$ cat src/rtl/fme_pkg.sv
// Shared definitions for the best-candidate SAD search.
// Holds the candidate count, default widths and the control FSM state type.
package fme_pkg;

  localparam int unsigned NCAND         = 9;
  localparam int unsigned DEF_DATAWIDTH = 8;
  localparam int unsigned DEF_NSAMPLES  = 64;
  localparam int unsigned DEF_SADWIDTH  = 14;

  typedef enum logic [1:0] {
    ST_IDLE    = 2'd0,
    ST_ACCUM   = 2'd1,
    ST_COMPARE = 2'd2,
    ST_DONE    = 2'd3
  } state_t;

endpackage

$ cat src/rtl/sad_acc.sv
// One absolute-difference accumulator: sum += |b - a| per accepted sample.
// Ports:
//   clock, reset  - clock and synchronous active-high reset
//   enable        - global advance; low holds the sum
//   clr           - clear the sum (start of block)
//   acc_en        - add this cycle's absolute difference
//   a, b          - unsigned pixels (original, candidate)
//   sum           - registered running SAD
module sad_acc #(
  parameter int unsigned DATAWIDTH = 8,
  parameter int unsigned SADWIDTH  = 14
) (
  input  logic                 clock,
  input  logic                 reset,
  input  logic                 enable,
  input  logic                 clr,
  input  logic                 acc_en,
  input  logic [DATAWIDTH-1:0] a,
  input  logic [DATAWIDTH-1:0] b,
  output logic [SADWIDTH-1:0]  sum
);

  logic [DATAWIDTH-1:0] diff_c;

  // Absolute difference without a sign bit: subtract the smaller from the larger.
  always_comb begin
    diff_c = '0;
    if (b > a) diff_c = b - a;
    else       diff_c = a - b;
  end

  always_ff @(posedge clock) begin
    if (reset) begin
      sum <= '0;
    end else if (enable) begin
      if (clr)         sum <= '0;
      else if (acc_en) sum <= sum + SADWIDTH'(diff_c);
    end
  end

endmodule

$ cat src/rtl/sad_best_candidate.sv
// Accumulates SAD of nine candidate blocks against an original block, then
// scans the nine sums (one per cycle) and reports the lowest.
// Optional feature macro: FME_CENTER_BIAS_EN seeds the search with candidate 4
// (ties resolve to the centre); otherwise candidate 0 seeds (ties -> lowest).
// Ports:
//   clock, reset      - clock and synchronous active-high reset
//   enable            - global advance; low holds all state
//   start             - begin a new block (accepted only in IDLE)
//   in_valid          - orig/cand_* form a sample this cycle (used only in ACCUM)
//   orig, cand_0..8   - unsigned pixels
//   best_idx/best_sad - winning candidate and its SAD, held until next result
//   done              - one-cycle pulse with a new result
//   busy              - high while accumulating or comparing
module sad_best_candidate
  import fme_pkg::*;
#(
  parameter int unsigned DATAWIDTH = DEF_DATAWIDTH,
  parameter int unsigned NSAMPLES  = DEF_NSAMPLES,
  parameter int unsigned SADWIDTH  = DEF_SADWIDTH
) (
  input  logic                 clock,
  input  logic                 reset,
  input  logic                 enable,
  input  logic                 start,
  input  logic                 in_valid,
  input  logic [DATAWIDTH-1:0] orig,
  input  logic [DATAWIDTH-1:0] cand_0,
  input  logic [DATAWIDTH-1:0] cand_1,
  input  logic [DATAWIDTH-1:0] cand_2,
  input  logic [DATAWIDTH-1:0] cand_3,
  input  logic [DATAWIDTH-1:0] cand_4,
  input  logic [DATAWIDTH-1:0] cand_5,
  input  logic [DATAWIDTH-1:0] cand_6,
  input  logic [DATAWIDTH-1:0] cand_7,
  input  logic [DATAWIDTH-1:0] cand_8,
  output logic [3:0]           best_idx,
  output logic [SADWIDTH-1:0]  best_sad,
  output logic                 done,
  output logic                 busy
);

  localparam int unsigned CNTW = $clog2(NSAMPLES) + 1;

`ifdef FME_CENTER_BIAS_EN
  localparam logic [3:0] SEED_IDX = 4'd4;
`else
  localparam logic [3:0] SEED_IDX = 4'd0;
`endif

  // Worst-case sum must fit so the accumulators never wrap.
  if ((64'(NSAMPLES) * ((64'd1 << DATAWIDTH) - 64'd1)) >= (64'd1 << SADWIDTH)) begin : g_width_check
    $error("SADWIDTH too small for NSAMPLES*(2^DATAWIDTH-1)");
  end

  state_t               state;
  logic [CNTW-1:0]      sample_cnt;
  logic [3:0]           cmp_idx;
  logic [3:0]           cur_idx;
  logic [SADWIDTH-1:0]  cur_sad;

  logic [DATAWIDTH-1:0] cand_arr [NCAND];
  logic [SADWIDTH-1:0]  acc      [NCAND];

  logic                 clr_c;
  logic                 acc_en_c;
  logic [SADWIDTH-1:0]  cand_sad_c;
  logic [SADWIDTH-1:0]  base_sad_c;
  logic [3:0]           base_idx_c;
  logic [SADWIDTH-1:0]  nxt_sad_c;
  logic [3:0]           nxt_idx_c;

  assign cand_arr[0] = cand_0;
  assign cand_arr[1] = cand_1;
  assign cand_arr[2] = cand_2;
  assign cand_arr[3] = cand_3;
  assign cand_arr[4] = cand_4;
  assign cand_arr[5] = cand_5;
  assign cand_arr[6] = cand_6;
  assign cand_arr[7] = cand_7;
  assign cand_arr[8] = cand_8;

  // Accumulator controls.
  always_comb begin
    clr_c    = 1'b0;
    acc_en_c = 1'b0;
    if (enable && (state == ST_IDLE) && start)     clr_c    = 1'b1;
    if (enable && (state == ST_ACCUM) && in_valid) acc_en_c = 1'b1;
  end

  for (genvar k = 0; k < int'(NCAND); k++) begin : g_acc
    sad_acc #(
      .DATAWIDTH (DATAWIDTH),
      .SADWIDTH  (SADWIDTH)
    ) u_sad_acc (
      .clock  (clock),
      .reset  (reset),
      .enable (enable),
      .clr    (clr_c),
      .acc_en (acc_en_c),
      .a      (orig),
      .b      (cand_arr[k]),
      .sum    (acc[k])
    );
  end

  // One compare step: the first step seeds from SEED_IDX; replace only on strictly less.
  always_comb begin
    cand_sad_c = '0;
    for (int k = 0; k < int'(NCAND); k++) begin
      if (cmp_idx == 4'(k)) cand_sad_c = acc[k];
    end
    base_sad_c = cur_sad;
    base_idx_c = cur_idx;
    if (cmp_idx == 4'd0) begin
      base_sad_c = acc[SEED_IDX];
      base_idx_c = SEED_IDX;
    end
    nxt_sad_c = base_sad_c;
    nxt_idx_c = base_idx_c;
    if (cand_sad_c < base_sad_c) begin
      nxt_sad_c = cand_sad_c;
      nxt_idx_c = cmp_idx;
    end
  end

  // Control FSM with registered outputs.
  always_ff @(posedge clock) begin
    if (reset) begin
      state      <= ST_IDLE;
      sample_cnt <= '0;
      cmp_idx    <= '0;
      cur_idx    <= '0;
      cur_sad    <= '0;
      best_idx   <= '0;
      best_sad   <= '0;
      done       <= 1'b0;
      busy       <= 1'b0;
    end else if (enable) begin
      done <= 1'b0;
      case (state)
        ST_IDLE: begin
          if (start) begin
            sample_cnt <= '0;
            state      <= ST_ACCUM;
            busy       <= 1'b1;
          end
        end
        ST_ACCUM: begin
          if (in_valid) begin
            sample_cnt <= sample_cnt + CNTW'(1);
            if (sample_cnt == CNTW'(NSAMPLES - 1)) begin
              state   <= ST_COMPARE;
              cmp_idx <= '0;
            end
          end
        end
        ST_COMPARE: begin
          cur_sad <= nxt_sad_c;
          cur_idx <= nxt_idx_c;
          cmp_idx <= cmp_idx + 4'd1;
          if (cmp_idx == 4'(NCAND - 1)) begin
            best_sad <= nxt_sad_c;
            best_idx <= nxt_idx_c;
            done     <= 1'b1;
            busy     <= 1'b0;
            state    <= ST_DONE;
          end
        end
        default: begin
          state <= ST_IDLE;
        end
      endcase
    end
  end

endmodule

$ cat config.mk
export PLATFORM = asap7
export DESIGN_NAME = sad_best_candidate
export DESIGN_NICKNAME = d
export VERILOG_FILES = /design/src/rtl/fme_pkg.sv /design/src/rtl/sad_acc.sv /design/src/rtl/sad_best_candidate.sv
export SDC_FILE = /design/constraint.sdc
export NUM_CORES = 1
export LEC_CHECK = 0
export ABC_AREA = 1
export BUFFER_PORTS_ARGS = -buffer_cell BUFx2_ASAP7_75t_R
export CORE_MARGIN = 1
export CORE_UTILIZATION = 55
export CORNER = TC
export CTS_CLUSTER_SIZE = 16
export DETAILED_ROUTE_END_ITERATION = 8
export PLACE_DENSITY = 0.74
export SYNTH_ARGS = -nofsm -noshare
export SYNTH_HDL_FRONTEND = slang
export SYNTH_SLANG_ARGS = --single-unit
export TNS_END_PERCENT = 50
$ cat constraint.sdc
# times in ps, capacitances in fF
create_clock -name clock -period 680 [get_ports clock]
set_input_delay 136 -clock clock [delete_from_list [all_inputs] [get_ports clock]]
set_output_delay 136 -clock clock [all_outputs]
set_load 1 [all_outputs]
$ cat asap7_excerpts/config.mk
# Excerpt of asap7/config.mk
# A value set with ?= is a default, which the design's own settings replace.
export DONT_USE_CELLS          = *x1p*_ASAP7* *xp*_ASAP7*
export DONT_USE_CELLS          += SDF* ICG*
export MIN_ROUTING_LAYER       ?= M2
export MIN_CLK_ROUTING_LAYER   ?= M4
export MAX_ROUTING_LAYER       ?= M7
$ cat asap7_excerpts/tech.lef
# Excerpt of asap7/lef/asap7_tech_1x_201209.lef
LAYER M2
  TYPE ROUTING ;
  DIRECTION HORIZONTAL ;
  WIDTH 0.018 ;
  PITCH 0.045 0.036 ;
END M2
LAYER M3
  TYPE ROUTING ;
  DIRECTION VERTICAL ;
  PITCH 0.036 ;
  WIDTH 0.018 ;
END M3
LAYER M4
  TYPE ROUTING ;
  DIRECTION HORIZONTAL ;
  PITCH 0.048 ;
  WIDTH 0.024 ;
END M4
LAYER M5
  TYPE ROUTING ;
  DIRECTION VERTICAL ;
  PITCH 0.048 ;
  WIDTH 0.024 ;
END M5
LAYER M6
  TYPE ROUTING ;
  DIRECTION HORIZONTAL ;
  PITCH 0.064 ;
  WIDTH 0.032 ;
END M6
LAYER M7
  TYPE ROUTING ;
  DIRECTION VERTICAL ;
  PITCH 0.064 ;
  WIDTH 0.032 ;
  TYPE ROUTING ;
  DIRECTION VERTICAL ;
END M7
# Excerpt of asap7/lef/asap7sc7p5t_28_R_1x_220121a.lef
SITE asap7sc7p5t
  CLASS CORE ;
  SIZE 0.054 BY 0.270 ;
END asap7sc7p5t
$ cat asap7_excerpts/setRC.tcl
# Excerpt of asap7/setRC.tcl
# kohm/um and fF/um, for estimates until the routed wires are extracted.
set_layer_rc -layer M2 -resistance 4.62311E-02 -capacitance 1.84542E-01
set_layer_rc -layer M3 -resistance 3.63251E-02 -capacitance 1.53955E-01
set_layer_rc -layer M4 -resistance 2.03083E-02 -capacitance 1.89434E-01
set_layer_rc -layer M5 -resistance 1.93005E-02 -capacitance 1.71593E-01
set_layer_rc -layer M6 -resistance 1.18619E-02 -capacitance 1.76146E-01
set_layer_rc -layer M7 -resistance 1.25311E-02 -capacitance 1.47030E-01
set_wire_rc -signal -resistance 3.23151E-02 -capacitance 1.73323E-01
set_wire_rc -clock -resistance 5.13971E-02 -capacitance 1.44549E-01
$ cat asap7_excerpts/cells.lib
/* Excerpt of the cell library that the flow read, with its values unchanged. It holds, for a
   selection of cell families, the type with the most total area after synthesis of the first run.
   It also covers part of the worst setup path after synthesis of the first run. Delay tables are
   given for some arcs of that path. Further tables are examples, with their first few index points
   only. All files have the units and conditions of the first. Other cells, attributes and tables
   are omitted. */
/* asap7/lib/NLDM/asap7sc7p5t_AO_RVT_TT_nldm_211120.lib.gz */
library (asap7sc7p5t_AO_RVT_TT_nldm_211120) {
  delay_model : table_lookup;
  capacitive_load_unit (1,ff);
  leakage_power_unit : "1pW";
  time_unit : "1ps";
  voltage_unit : "1V";
  nom_temperature : 25;
  nom_voltage : 0.7;
  operating_conditions (PVT_0P7V_25C) {
    process : 1;
    temperature : 25;
    voltage : 0.7;
  }
  power_lut_template (power_template_7x7_x1) {
    variable_1 : input_transition_time;
    variable_2 : total_output_net_capacitance;
  }
  cell (AOI21x1_ASAP7_75t_R) {
    area : 0.11664;
    leakage_power () {
      value : 126.959;
    }
    pin (Y) {
      direction : output;
      function : "(!A1 * !B) + (!A2 * !B)";
      internal_power () {
        related_pin : "B";
        when : "(!A1 * !A2)";
        rise_power (power_template_7x7_x1) {
          index_1 ("5, 10");
          index_2 ("0.36, 0.72, 1.44");
          values ( \
            "0.253657, 0.257604, 0.26242", \
            "0.247912, 0.252821, 0.257262" \
          );
        }
      }
    }
    pin (A1) {
      direction : input;
      capacitance : 1.11252;
    }
    pin (A2) {
      direction : input;
      capacitance : 0.963289;
    }
    pin (B) {
      direction : input;
      capacitance : 1.13437;
    }
  }
}
/* asap7/lib/NLDM/asap7sc7p5t_OA_RVT_TT_nldm_211120.lib.gz */
library (asap7sc7p5t_OA_RVT_TT_nldm_211120) {
  lu_table_template (delay_template_7x7_x1) {
    variable_1 : input_net_transition;
    variable_2 : total_output_net_capacitance;
  }
  cell (OAI21x1_ASAP7_75t_R) {
    area : 0.11664;
    pin (Y) {
      direction : output;
      function : "(!A1 * !A2) + (!B)";
      timing () {
        related_pin : "A1";
        timing_sense : negative_unate;
        timing_type : combinational;
        cell_rise (delay_template_7x7_x1) {
          index_1 ("5, 10, 20, 40, 80, 160, 320");
          index_2 ("0.72, 1.44, 2.88, 5.76, 11.52, 23.04, 46.08");
          values ( \
            "10.3316, 13.1814, 18.8372, 30.0249, 52.3277, 96.8692, 185.869", \
            "11.8486, 14.727, 20.4185, 31.5702, 53.9106, 98.4307, 187.404", \
            "14.9952, 18.023, 23.7343, 34.8714, 57.1136, 101.681, 190.586", \
            "19.4931, 23.4895, 30.292, 41.7025, 63.7443, 108.134, 197.146", \
            "25.6414, 30.8957, 39.9554, 54.438, 77.4349, 121.961, 210.727", \
            "34.0132, 41.0289, 53.0984, 72.1754, 102.44, 149.52, 238.686", \
            "46.4748, 55.475, 71.1027, 96.6761, 136.315, 198.535, 293.891" \
          );
        }
      }
    }
    pin (A1) {
      direction : input;
      capacitance : 1.1124;
    }
    pin (A2) {
      direction : input;
      capacitance : 0.952497;
    }
    pin (B) {
      direction : input;
      capacitance : 1.25069;
    }
  }
}
/* asap7/lib/NLDM/asap7sc7p5t_SEQ_RVT_TT_nldm_220123.lib */
library (asap7sc7p5t_SEQ_RVT_TT_nldm_220123) {
  power_lut_template (passive_power_template_7x1) {
    variable_1 : input_transition_time;
  }
  cell (DFFHQNx1_ASAP7_75t_R) {
    area : 0.2916;
    leakage_power () {
      value : 229.737;
    }
    pin (QN) {
      direction : output;
      function : "IQN";
    }
    pin (CLK) {
      direction : input;
      capacitance : 0.474736;
      internal_power () {
        when : "(!D * !QN)";
        fall_power (passive_power_template_7x1) {
          index_1 ("5, 10");
          values ( \
            "0.573837, 0.570405" \
          );
        }
      }
    }
    pin (D) {
      direction : input;
      capacitance : 0.558822;
    }
    ff (IQN,IQNN) {
      clocked_on : "CLK";
      next_state : "!D";
    }
  }
}
/* asap7/lib/NLDM/asap7sc7p5t_SIMPLE_RVT_TT_nldm_211120.lib.gz */
library (asap7sc7p5t_SIMPLE_RVT_TT_nldm_211120) {
  lu_table_template (delay_template_7x7_x1) {
    variable_1 : input_net_transition;
    variable_2 : total_output_net_capacitance;
  }
  cell (AND2x2_ASAP7_75t_R) {
    area : 0.08748;
    pin (Y) {
      direction : output;
      function : "(A * B)";
      timing () {
        related_pin : "B";
        timing_sense : positive_unate;
        timing_type : combinational;
        cell_fall (delay_template_7x7_x1) {
          index_1 ("5, 10, 20, 40, 80, 160, 320");
          index_2 ("1.44, 2.88, 5.76, 11.52, 23.04, 46.08, 92.16");
          values ( \
            "19.0076, 22.1021, 27.4, 37.0981, 55.9564, 93.4625, 168.359", \
            "20.6979, 23.8095, 29.1045, 38.8141, 57.6798, 95.1968, 170.106", \
            "24.3725, 27.4639, 32.7735, 42.4365, 61.305, 98.8263, 173.737", \
            "30.8326, 34.0313, 39.3245, 49.0644, 67.8802, 105.382, 180.273", \
            "39.9316, 43.3393, 48.9381, 58.8166, 77.7734, 115.191, 190.062", \
            "52.7046, 56.5145, 62.5248, 72.6568, 91.5942, 129.17, 203.843", \
            "70.514, 74.9035, 81.5415, 92.181, 111.274, 148.692, 223.792" \
          );
        }
      }
    }
    pin (A) {
      direction : input;
      capacitance : 0.483326;
    }
    pin (B) {
      direction : input;
      capacitance : 0.526322;
    }
  }
  cell (NAND2x1_ASAP7_75t_R) {
    area : 0.08748;
    leakage_power () {
      value : 91.2355;
    }
    pin (Y) {
      direction : output;
      function : "(!A) + (!B)";
    }
    pin (A) {
      direction : input;
      capacitance : 0.990183;
    }
    pin (B) {
      direction : input;
      capacitance : 0.990331;
    }
  }
  cell (NAND2x2_ASAP7_75t_R) {
    area : 0.1458;
    pin (Y) {
      direction : output;
      function : "(!A) + (!B)";
      timing () {
        related_pin : "B";
        timing_sense : negative_unate;
        timing_type : combinational;
        cell_fall (delay_template_7x7_x1) {
          index_1 ("5, 10, 20, 40, 80, 160, 320");
          index_2 ("1.44, 2.88, 5.76, 11.52, 23.04, 46.08, 92.16");
          values ( \
            "6.6907, 8.81824, 12.998, 21.2762, 37.8452, 70.8431, 136.907", \
            "8.28015, 10.4692, 14.6821, 22.9604, 39.4887, 72.4821, 138.552", \
            "10.3667, 13.2746, 17.8812, 26.0806, 42.7069, 75.7396, 141.691", \
            "13.0418, 17.0663, 23.338, 32.9277, 49.4609, 82.2981, 148.243", \
            "16.1875, 21.5632, 30.1308, 43.3229, 62.8955, 95.7651, 161.889", \
            "19.5109, 26.8865, 38.7054, 56.6255, 83.0097, 122.877, 189.065", \
            "21.7025, 32.0302, 47.9906, 72.6383, 109.152, 162.403, 242.43" \
          );
        }
      }
    }
    pin (A) {
      direction : input;
      capacitance : 1.92205;
    }
    pin (B) {
      direction : input;
      capacitance : 2.03952;
    }
  }
  cell (NOR2x1_ASAP7_75t_R) {
    area : 0.08748;
    leakage_power () {
      value : 82.0628;
    }
    pin (Y) {
      direction : output;
      function : "(!A * !B)";
    }
    pin (A) {
      direction : input;
      capacitance : 1.00136;
    }
    pin (B) {
      direction : input;
      capacitance : 1.01718;
    }
  }
}
* Cells and area after synthesis of the first run, for the excerpt's cell types
Cells by type:
- DFFHQNx1 | count 177, total area 51.613 µm²
- AOI21x1 | count 349, total area 40.707 µm²
- NAND2x1 | count 456, total area 39.891 µm²
- NOR2x1 | count 388, total area 33.942 µm²
- OAI21x1 | count 279, total area 32.543 µm²
- AND2x2 | count 86, total area 7.523 µm²
- NAND2x2 | count 42, total area 6.124 µm²
- other types (41) | count 1353, total area 125.680 µm²
- total | count 3130, total area 338.023 µm²

* Cell delays on the worst setup path before layout of the first run
OpenSTA, ideal clock, no wires.
Launch: path type input -> register, input arrival 136.0 ps
Arc by arc:
- BUFx3 | arc A -> Y, transitions fall -> fall, slew at the input 0.0 ps, fanout 9, load 8.22 fF, arc delay 23.8 ps
- INVx1 | arc A -> Y, transitions fall -> rise, slew at the input 22.8 ps, fanout 3, load 2.64 fF, arc delay 21.1 ps
- BUFx3 | arc A -> Y, transitions rise -> rise, slew at the input 27.9 ps, fanout 18, load 25.51 fF, arc delay 55.5 ps
- FAx1 | arc A -> CON, transitions rise -> fall, slew at the input 78.5 ps, fanout 4, load 3.22 fF, arc delay 46.3 ps
- INVx1 | arc A -> Y, transitions fall -> rise, slew at the input 60.6 ps, fanout 3, load 2.64 fF, arc delay 32.1 ps
- AOI21x1 | arc A1 -> Y, transitions rise -> fall, slew at the input 37.7 ps, fanout 2, load 2.19 fF, arc delay 21.7 ps
- OAI21x1 | arc A2 -> Y, transitions fall -> rise, slew at the input 25.2 ps, fanout 6, load 6.45 fF, arc delay 38.1 ps
- NAND2x2 | arc B -> Y, transitions rise -> fall, slew at the input 63.0 ps, fanout 6, load 7.18 fF, arc delay 30.1 ps
- OAI21x1 | arc A2 -> Y, transitions fall -> rise, slew at the input 37.1 ps, fanout 1, load 2.00 fF, arc delay 23.3 ps
- FAx1 | arc B -> CON, transitions rise -> fall, slew at the input 32.1 ps, fanout 3, load 2.16 fF, arc delay 32.8 ps
- AND2x2 | arc B -> Y, transitions fall -> fall, slew at the input 42.2 ps, fanout 1, load 0.62 fF, arc delay 29.5 ps
- INVx1 | arc A -> Y, transitions fall -> rise, slew at the input 8.4 ps, fanout 1, load 1.25 fF, arc delay 10.3 ps
- OAI21x1 | arc B -> Y, transitions rise -> fall, slew at the input 13.8 ps, fanout 2, load 1.57 fF, arc delay 13.4 ps
- INVx1 | arc A -> Y, transitions fall -> rise, slew at the input 18.3 ps, fanout 1, load 0.96 fF, arc delay 12.3 ps
- AOI21x1 | arc A2 -> Y, transitions rise -> fall, slew at the input 13.9 ps, fanout 2, load 2.05 fF, arc delay 13.8 ps
- OAI21x1 | arc A1 -> Y, transitions fall -> rise, slew at the input 22.8 ps, fanout 5, load 4.39 fF, arc delay 30.5 ps
- NAND2x1 | arc B -> Y, transitions rise -> fall, slew at the input 46.2 ps, fanout 2, load 1.54 fF, arc delay 18.1 ps
- OR3x1 | arc A -> Y, transitions fall -> fall, slew at the input 21.4 ps, fanout 1, load 0.96 fF, arc delay 31.2 ps
- AOI21x1 | arc A2 -> Y, transitions fall -> rise, slew at the input 14.0 ps, fanout 1, load 0.56 fF, arc delay 11.9 ps
End of the path: arrival 632.0 ps, data required time 658.5 ps, setup slack 26.5 ps

==> results of run 1 <==
==> sequential cells by signal, summed over array words and instances, names as in the netlist <==
register / cells
cmp_idx: 4
g_acc.u_sad_acc.sum: 126
cur_sad: 14
done: 1
sample_cnt: 7
best_sad: 14
best_idx: 4
cur_idx: 4
state: 2
busy: 1
==> layout make-up <==
class / count / area (µm²) / share of cell area (%)
clock inverter: 8 / 0.904 / 0.254
multi-input combinational: 2364 / 255 / 71.8
tap: 182 / 5.31 / 1.49
sequential: 177 / 51.6 / 14.5
inverter: 505 / 22.8 / 6.41
timing repair buffer: 156 / 12.7 / 3.57
clock buffer: 24 / 7.04 / 1.98
==> placed cells by master, fill, tap and decap left out, types with 29 or more instances in the layout <==
cell type / count
AND2x2: 86
AND3x1: 64
AO21x1: 200
AOI21x1: 349
BUFx2: 104
BUFx3: 44
DFFHQNx1: 177
FAx1: 36
INVx1: 478
NAND2x1: 456
NAND2x2: 42
NAND3x1: 69
NOR2x1: 388
NOR2x2: 35
NOR3x1: 29
OA21x2: 104
OAI21x1: 279
XOR2x2: 53
==> cells by family after synthesis <==
kind of cell,Yosys count,share of synthesized area (%)
AOI/OAI and AO/OA,1004,33.3
xor gates and xnor gates,80,3.80
adders and majority gates,53,2.83
buffers and inverters,589,9.28
DFF,177,15.3
and+or+nand+nor,1227,35.5
==> report_power, final <==
| part | switching [W] | internal (W) |
|---|---|---|
| Combinational | 0.000404 | 0.000201 |
| Clock | 0.000141 | 0.000225 |
| Sequential | 0.00000781 | 0.000324 |
==> metrics by stage <==
stage,hold WS [ps],cells
final,53.8,3416
after global placement,53.7,3384
after global routing,56.2,3416
after CTS,54.3,3416
after floorplan,51.4,3130
after detailed placement,54.2,3384
==> final timing paths <==
kind	to	slack (ps)	start
setup / recovery	cur_idx[3]	70	cmp_idx[2]
hold reg to reg	g_acc[1].u_sad_acc.sum[10]	54	g_acc[1].u_sad_acc.sum[10]
hold / removal	g_acc[1].u_sad_acc.sum[10]	54	g_acc[1].u_sad_acc.sum[10]
setup reg to reg	cur_idx[3]	70	cmp_idx[2]
==> per-layer routing <==
layer	vias to the layer above	global-route usage (%)	share of wire (%)
M7	-	0.100	0.088
M6	4	0.0515	0.050
M5	5	2.22	2.0
M4	125	2.46	11
M3	1541	27.5	50
M2	14323	31.5	37
M1	10245	-	-
==> worst register-to-register path, stage by stage (launching register included) <==
cell and delay, ps:
DFFHQNx1 69, NAND2x1 32, INVx1 36, NAND2x1 59
INVx1 73, NAND2x1 41, OA21x2 36, OAI21x1 15
NAND2x1 17, NOR2x1 14, NAND3x1 25, NOR2x1 22
NAND2x2 35, NAND2x2 41, INVx1 42, AOI21x1 22
AOI21x1 17
==> results.cfg, run 1 <==
[placement]
place_hpwl_mm = 6.60
gp_congestion = 0.623
placed_area_um2 = 347
port_buffers = 104
place_ws_ps = 4.92

[clocking]
htreeDepth = 4
cts_resized = 0
cts_tree = built
cts_root_buf = BUFx8
postCtsSetupRepairBufs = 0
clk_path_buf_depth = 2
insertion_delay_ps = 83
clkTransAtPathRegs_ps = 15
cts.sinks = 177
hold_buffers = 0
cts_buffers = 17

[floorplanning]
std_cell_rows = 91
pin_count = 105
die_width_um = 26.8
core_area_um2 = 608
start_util_pct = 55.6
die-height_um = 26.8
dieArea_um2 = 718

[pwr]
p_leak_nw = 293
power_w = 0.00130
p_per_area_nw_per_um2 = 3670
ir_worst_vdd_v = 0.00278

[worst_hold_path]
hold_depth = 1
hold_class = reg2reg

[synthesis]
synth_top_area_share_pct = 15.3
synthMostInstantiatedCell = INVx1
ys_warn_count = 1
yosys.area.top_type = DFFHQNx1
syn_inst = 3130
synth_fp_nets = 3251
synth_cell_types = 48
synth_async_sr_flop_share_pct = 0
synth_area_um2 = 338
synthTopCellsByCount = INVx1 (479), NAND2x1 (456), NOR2x1 (388)
ys_seq_area_share_pct = 15.3
avgSynthCellArea_um2 = 0.108
ys_seq_elements = 177
synth_area_leaders = DFFHQNx1 (15%), AOI21x1 (12%), NAND2x1 (12%), NOR2x1 (10%), OAI21x1 (9.6%)
synthFlopType = DFFHQNx1

[route]
detail_route.wl_per_cell_um = 2.32
routed_wl_mm = 7.94
drt_iter0_drc = 384
ant_nets = 0
dr_wl_m3_mm = 3.99
drc = 0
dr_wl_m4_um = 861
drt-m2-wl_mm = 2.92
via_count = 26243
via_per_inst = 7.68
dr.pass1.iters = 6

[sta]
skew_ps = 7.39
timing.final.ws_setup_ps = 69.6
setup_violations = 0
final_hold_viol_count = 0
tightest_slew_ps = 245
period_needed_ps = 610
slew_viol_final = 0
relSlewSlack_pct = 23.4
fmax_mhz = 1640
tns_ps = 0
fin_crit_sh_pct = 89.8
grt_setup_unrepaired = false

[global_routing]
grt_max_degree = 57
track_usage_pct = 13.2
grt_pass1_wl_mm = 12.4
grt.overflow.total = 0
grt_pass1_vias = 24018

[worst_setup_path]
crit_top_cell = NAND2x1
critical_path_class = reg2reg
worstPathMaxFanout = 15
worst-endpoint-required_ps = 744
crit_buf_inv = 3
critPathMaxStageDelay_ps = 71
cp-end-kind = flip-flop
cp.depth = 16
crit_chain = NAND2x1 > INVx1 > NAND2x1 > INVx1 > NAND2x1 > OA21x2 > OAI21x1 > NAND2x1 > NOR2x1 > NAND3x1 > NOR2x1 > NAND2x2 > NAND2x2 > INVx1 > AOI21x1 > AOI21x1
crit_slowest_cell = INVx1
start_kind = flip-flop
crit_family = simple AND/OR/NAND/NOR gates
rr_worst_depth = 16
crit_arrival_ps = 674

[outcome]
status = finished clean

[final_layout]
utilization_pct = 58.5
n_fill_cell = 3234
diodes = 0
drive_above_1_share_pct = 18.9
areaGrowthSynthToFinish_pct = 5.13
design_area_um2 = 355
fin_nets = 3342

[job]
maxCapViolations = 0
Power figures use the tool's default switching activity.
==> inputs of run 2 (changes only) <==
--- a/config.mk
+++ b/config.mk
@@ -6,7 +6,7 @@
 export NUM_CORES = 1
 export LEC_CHECK = 0
 export ABC_AREA = 1
-export BUFFER_PORTS_ARGS = -buffer_cell BUFx2_ASAP7_75t_R
+export BUFFER_PORTS_ARGS = -buffer_cell BUFx4_ASAP7_75t_R
 export CORE_MARGIN = 1
 export CORE_UTILIZATION = 55
 export CORNER = TC
==> results.cfg, run 2 (synthesis results as in run 1) <==
[outcome]
status = finished clean

[worst_hold_path]
hold_depth = 1
min_from = g_acc[6].u_sad_acc.sum[10]
hold_class = reg2reg

[worst_setup_path]
worstPathMaxFanout = 16
start_kind = input port
rr_startpoint = cmp_idx[2]
cp.depth = 21
crit_slowest_cell = INVx2
rr_worst_depth = 17
crit_chain = BUFx4 > INVx2 > NOR2x2 > NOR2x1 > NAND2x2 > NOR2x1 > INVx2 > NOR2x2 > INVx4 > NAND2x2 > BUFx3 > NAND2x2 > NAND2x2 > NOR2x1 > NOR2x1 > NAND2x1 > AOI21x1 > OAI21x1 > NAND2x1 > OR3x1 > AOI21x1
crit_arrival_ps = 665
critPathMaxStageDelay_ps = 44
crit_family = simple AND/OR/NAND/NOR gates
crit_start = orig[4]
crit_buf_inv = 5
worst-endpoint-required_ps = 739
critical_path_class = in2reg
cp-end-kind = flip-flop

[floorplanning]
pin_count = 105
core_area_um2 = 608
std_cell_rows = 91
dieArea_um2 = 718
die_width_um = 26.8
start_util_pct = 55.6
die-height_um = 26.8

[final_layout]
drive_above_1_share_pct = 19.0
n_fill_cell = 3220
final_cell_mix = INVx1 (478), NAND2x1 (456), NOR2x1 (388)
final_common_cell = INVx1
finalNonFillerCells = 3422
largest_register_ffs = 126
fin_nets = 3348
diodes = 0
multi_input_area_um2 = 255
largestRegisters = g_acc.u_sad_acc.sum (126), best_sad (14), cur_sad (14)
seq_area_um2 = 51.6
largest-register = g_acc.u_sad_acc.sum
areaGrowthSynthToFinish_pct = 6.51
utilization_pct = 59.2

[clocking]
hold_buffers = 0
htreeDepth = 4
clkTransAtPathRegs_ps = 15
cts_resized = 0
cts_buffers = 17
cts_tree = built
cts_root_buf = BUFx8
insertion_delay_ps = 85
clk_path_buf_depth = 2
postCtsSetupRepairBufs = 0
cts.sinks = 177

[route]
detail_route.wl_per_cell_um = 2.33
drt_iter0_drc = 446
via_per_inst = 7.71
routed_wl_mm = 7.98
dr.pass1.iters = 4
via_count = 26370
drc = 0
ant_nets = 0

[sta]
setup_violations = 0
timing.final.ws_setup_ps = 73.9
tightest_slew_ps = 266
timing.hold.ws_ps = 52.9
slew_viol_final = 0
period_needed_ps = 606
skew_ps = 9.09
relSlewSlack_pct = 16.7
tns_ps = 0
final_hold_viol_count = 0
fin_crit_sh_pct = 89.1
fmax_mhz = 1650
grt_setup_unrepaired = false

[pwr]
ir_worst_vdd_v = 0.00202
p_per_area_nw_per_um2 = 3580
p_leak_nw = 299

[placement]
place_hpwl_mm = 6.64
place_ws_ps = 0.635
gp_congestion = 0.636
dp.cells = 3390
port_buffers = 104

[global_routing]
grt_pass1_wl_mm = 12.4
grt_pass1_vias = 24222
grt_max_degree = 62
grt.overflow.total = 0
track_usage_pct = 13.2

[job]
maxCapViolations = 0
-- run 2: final cells by class --
type,count,share of cell area [%]
clock buffers,17,1.47
clock inverters,15,1.04
inverters,505,6.33
multi-input cells,2364,70.8
flip-flops and latches,177,14.3
well taps,182,1.47
repair buffers,162,4.50
-- run 2: report_power, final --
| part | total [W] | switching [W] | internal [W] | leakage (nW) |
|---|---|---|---|---|
| Combinational | 0.000609 | 0.000402 | 0.000207 | 250 |
| Clock | 0.000349 | 0.000164 | 0.000185 | 10.9 |
| Sequential | 0.000331 | 0.00000781 | 0.000323 | 38.8 |
| Total | 0.00129 | 0.000574 | 0.000714 | 299 |
-- run 2: worst paths after layout --
kind              slack, ps                          to
hold reg to reg          53  g_acc[6].u_sad_acc.sum[10]
hold / removal           53  g_acc[6].u_sad_acc.sum[10]
setup reg to reg         95                 best_sad[0]
setup / recovery         74  g_acc[2].u_sad_acc.sum[11]
-- run 2: stage by stage --
step           cell area [µm²]  total power, W
3_3_place_gp               351        0.000938
6_report                   360         0.00129
5_1_grt                    360         0.00133
4_1_cts                    360         0.00129
2_1_floorplan              338        0.000868
3_5_place_dp               351        0.000947
-- run 2: per-layer routing --
metal	wire, µm	GRT usage (%)	vias up
M1	-	-	10256
M4	854	2.35	121
M3	4030	27.8	1557
M7	0	0	-
M6	0	0	0
M2	2940	31.8	14434
M5	158	2.04	2
==> inputs of run 3 (changes only) <==
--- a/config.mk
+++ b/config.mk
@@ -15,5 +15,7 @@
 export PLACE_DENSITY = 0.74
 export SYNTH_ARGS = -nofsm -noshare
 export SYNTH_HDL_FRONTEND = slang
+export SYNTH_HIERARCHICAL = 1
+export SYNTH_MINIMUM_KEEP_SIZE = 0
 export SYNTH_SLANG_ARGS = --single-unit
 export TNS_END_PERCENT = 50
==> results.cfg, run 3 <==
[sta]
skew_ps = 11.1
tightest_slew_ps = 228
tns_ps = 0
timing.hold.ws_ps = 60.6
fin_crit_sh_pct = 96.1
fmax_mhz = 1530
period_needed_ps = 653
slew_viol_final = 0
grt_setup_unrepaired = false
relSlewSlack_pct = 28.6
setup_violations = 0
final_hold_viol_count = 0

[worst_setup_path]
start_kind = flip-flop
cp-end-kind = flip-flop
critical_path_class = reg2reg
worst-endpoint-required_ps = 751
crit_arrival_ps = 725
worstPathMaxFanout = 27

[synthesis]
yosys.area.top_type = NAND2x1
synth_top_area_share_pct = 13.3
ys_warn_count = 41
synth_area_um2 = 407
ys_seq_area_share_pct = 12.7
synthMostInstantiatedCell = INVx1
synth_async_sr_flop_share_pct = 0
synthTopCellsByCount = INVx1 (677), NAND2x1 (617), AOI21x1 (446)
ys_seq_elements = 177
syn_inst = 3789
synthFlopType = DFFHQNx1
synth_fp_nets = 3901
synth_cell_types = 37
synth_area_leaders = NAND2x1 (13%), AOI21x1 (13%), DFFHQNx1 (13%), OAI21x1 (11%), NOR2x1 (7.9%)
avgSynthCellArea_um2 = 0.107

[pwr]
p_per_area_nw_per_um2 = 3020
ir_worst_vdd_v = 0.00256
power_w = 0.00130
p_leak_nw = 359

[job]
maxCapViolations = 0

[final_layout]
areaGrowthSynthToFinish_pct = 5.95
final_common_cell = INVx1
largest-register = g_acc.u_sad_acc/sum
final_cell_mix = INVx1 (677), NAND2x1 (617), AOI21x1 (446)
largest_register_ffs = 126
diodes = 0
drive_above_1_share_pct = 18.4
n_fill_cell = 4204
largestRegisters = g_acc.u_sad_acc/sum (126), best_sad (14), cur_sad (14)
fin_nets = 4013
utilization_pct = 58.9

[clocking]
cts.sinks = 177
postCtsSetupRepairBufs = 0
cts_resized = 0
clk_path_buf_depth = 2
cts_buffers = 17
cts_root_buf = BUFx8
clkTransAtPathRegs_ps = 15
insertion_delay_ps = 85
hold_buffers = 0
cts_tree = built
htreeDepth = 4

[placement]
port_buffers = 104
place_hpwl_mm = 6.94
gp_congestion = 0.602

[global_routing]
track_usage_pct = 11.6
grt_pass1_wl_mm = 13.2
grt.overflow.total = 0
grt_max_degree = 59
grt_pass1_vias = 27474

[route]
detail_route.wl_per_cell_um = 1.96
via_count = 29425
drt-m2-wl_mm = 3.27
dr_wl_m3_mm = 4.12
drt_iter0_drc = 396
dr.pass1.iters = 4
dr_wl_m4_um = 694
via_per_inst = 7.07
ant_nets = 0
routed_wl_mm = 8.16
drc = 0

[floorplanning]
start_util_pct = 55.5
pin_count = 105
dieArea_um2 = 852
std_cell_rows = 100
die-height_um = 29.2
die_width_um = 29.2
core_area_um2 = 732

[worst_hold_path]
hold_class = reg2reg

[outcome]
status = finished clean
[run 3: path summary, 6_finish.rpt]
| check | start | end | slack (ps) | depth (start not counted) |
|---|---|---|---|---|
| hold reg to reg | g_acc[7].u_sad_acc/sum[12] | g_acc[7].u_sad_acc/sum[13] | 61 | 2 |
| setup / recovery | cmp_idx[2] | best_sad[10] | 27 | 14 |
| setup reg to reg | cmp_idx[2] | best_sad[10] | 27 | 14 |
| hold / removal | g_acc[7].u_sad_acc/sum[12] | g_acc[7].u_sad_acc/sum[13] | 61 | 2 |
[run 3: final cells by class]
class | instances | area, µm² | area share (%)
clock inverters | 8 | 0.802 | 0.186
well taps | 251 | 7.32 | 1.70
clock buffers | 22 | 6.47 | 1.50
repair buffers | 150 | 15.2 | 3.52
inverters | 704 | 31.2 | 7.25
flip-flops and latches | 177 | 51.6 | 12.0
multi-input cells | 2851 | 318 | 73.9
[run 3: power breakdown]
| part | switching (W) | internal (W) | total (W) |
|---|---|---|---|
| Combinational | 0.000413 | 0.000223 | 0.000637 |
| Clock | 0.000138 | 0.000209 | 0.000347 |
| Sequential | 0.00000282 | 0.000316 | 0.000319 |
| Total | 0.000554 | 0.000748 | 0.00130 |
[run 3: logic make-up (layout without fill, tap and decap cells)]
group | count (synthesis) | after routing | share of synthesized area [%]
flip-flops | 177 | 177 | 12.7
XOR/XNOR | 186 | 186 | 7.37
AO/OA/AOI/OAI | 1110 | 1110 | 30.9
AND/OR/NAND/NOR | 1520 | 1520 | 38.3
buffers and inverters | 761 | 884 | 9.05
adder cells (fa/ha/maj) | 35 | 35 | 1.61
[run 3: stage by stage]
step,cell area [µm²],worst slack [ps],cells
3_3_place_gp,423,39.3,4133
3_5_place_dp,423,34.6,4133
2_1_floorplan,407,131,3789
6_report,431,26.5,4163
4_1_cts,431,45.4,4163
5_1_grt,431,6.82,4163
[run 3: per-layer routing]
metal  up-vias  share of wire, %  track usage [%]
M7           -                 0                0
M6           0                 0                0
M5           0              0.99             1.15
M4          83               8.5             2.28
M3        1177                50             24.2
M2       15926                40             28.3
M1       12239                 -                -
[run 3: worst max-delay path, stage by stage, from the launching register on]
cell      delay, ps
DFFHQNx1         90
NAND2x1          92
NOR2x2           96
NAND2x1          53
OAI21x1          25
INVx1            32
OAI21x1          22
NAND2x1          19
NAND2x1          15
INVx1            14
AOI21x1          11
OAI21x1          93
OAI21x1          24
NAND2x1          31
AOI21x1          13
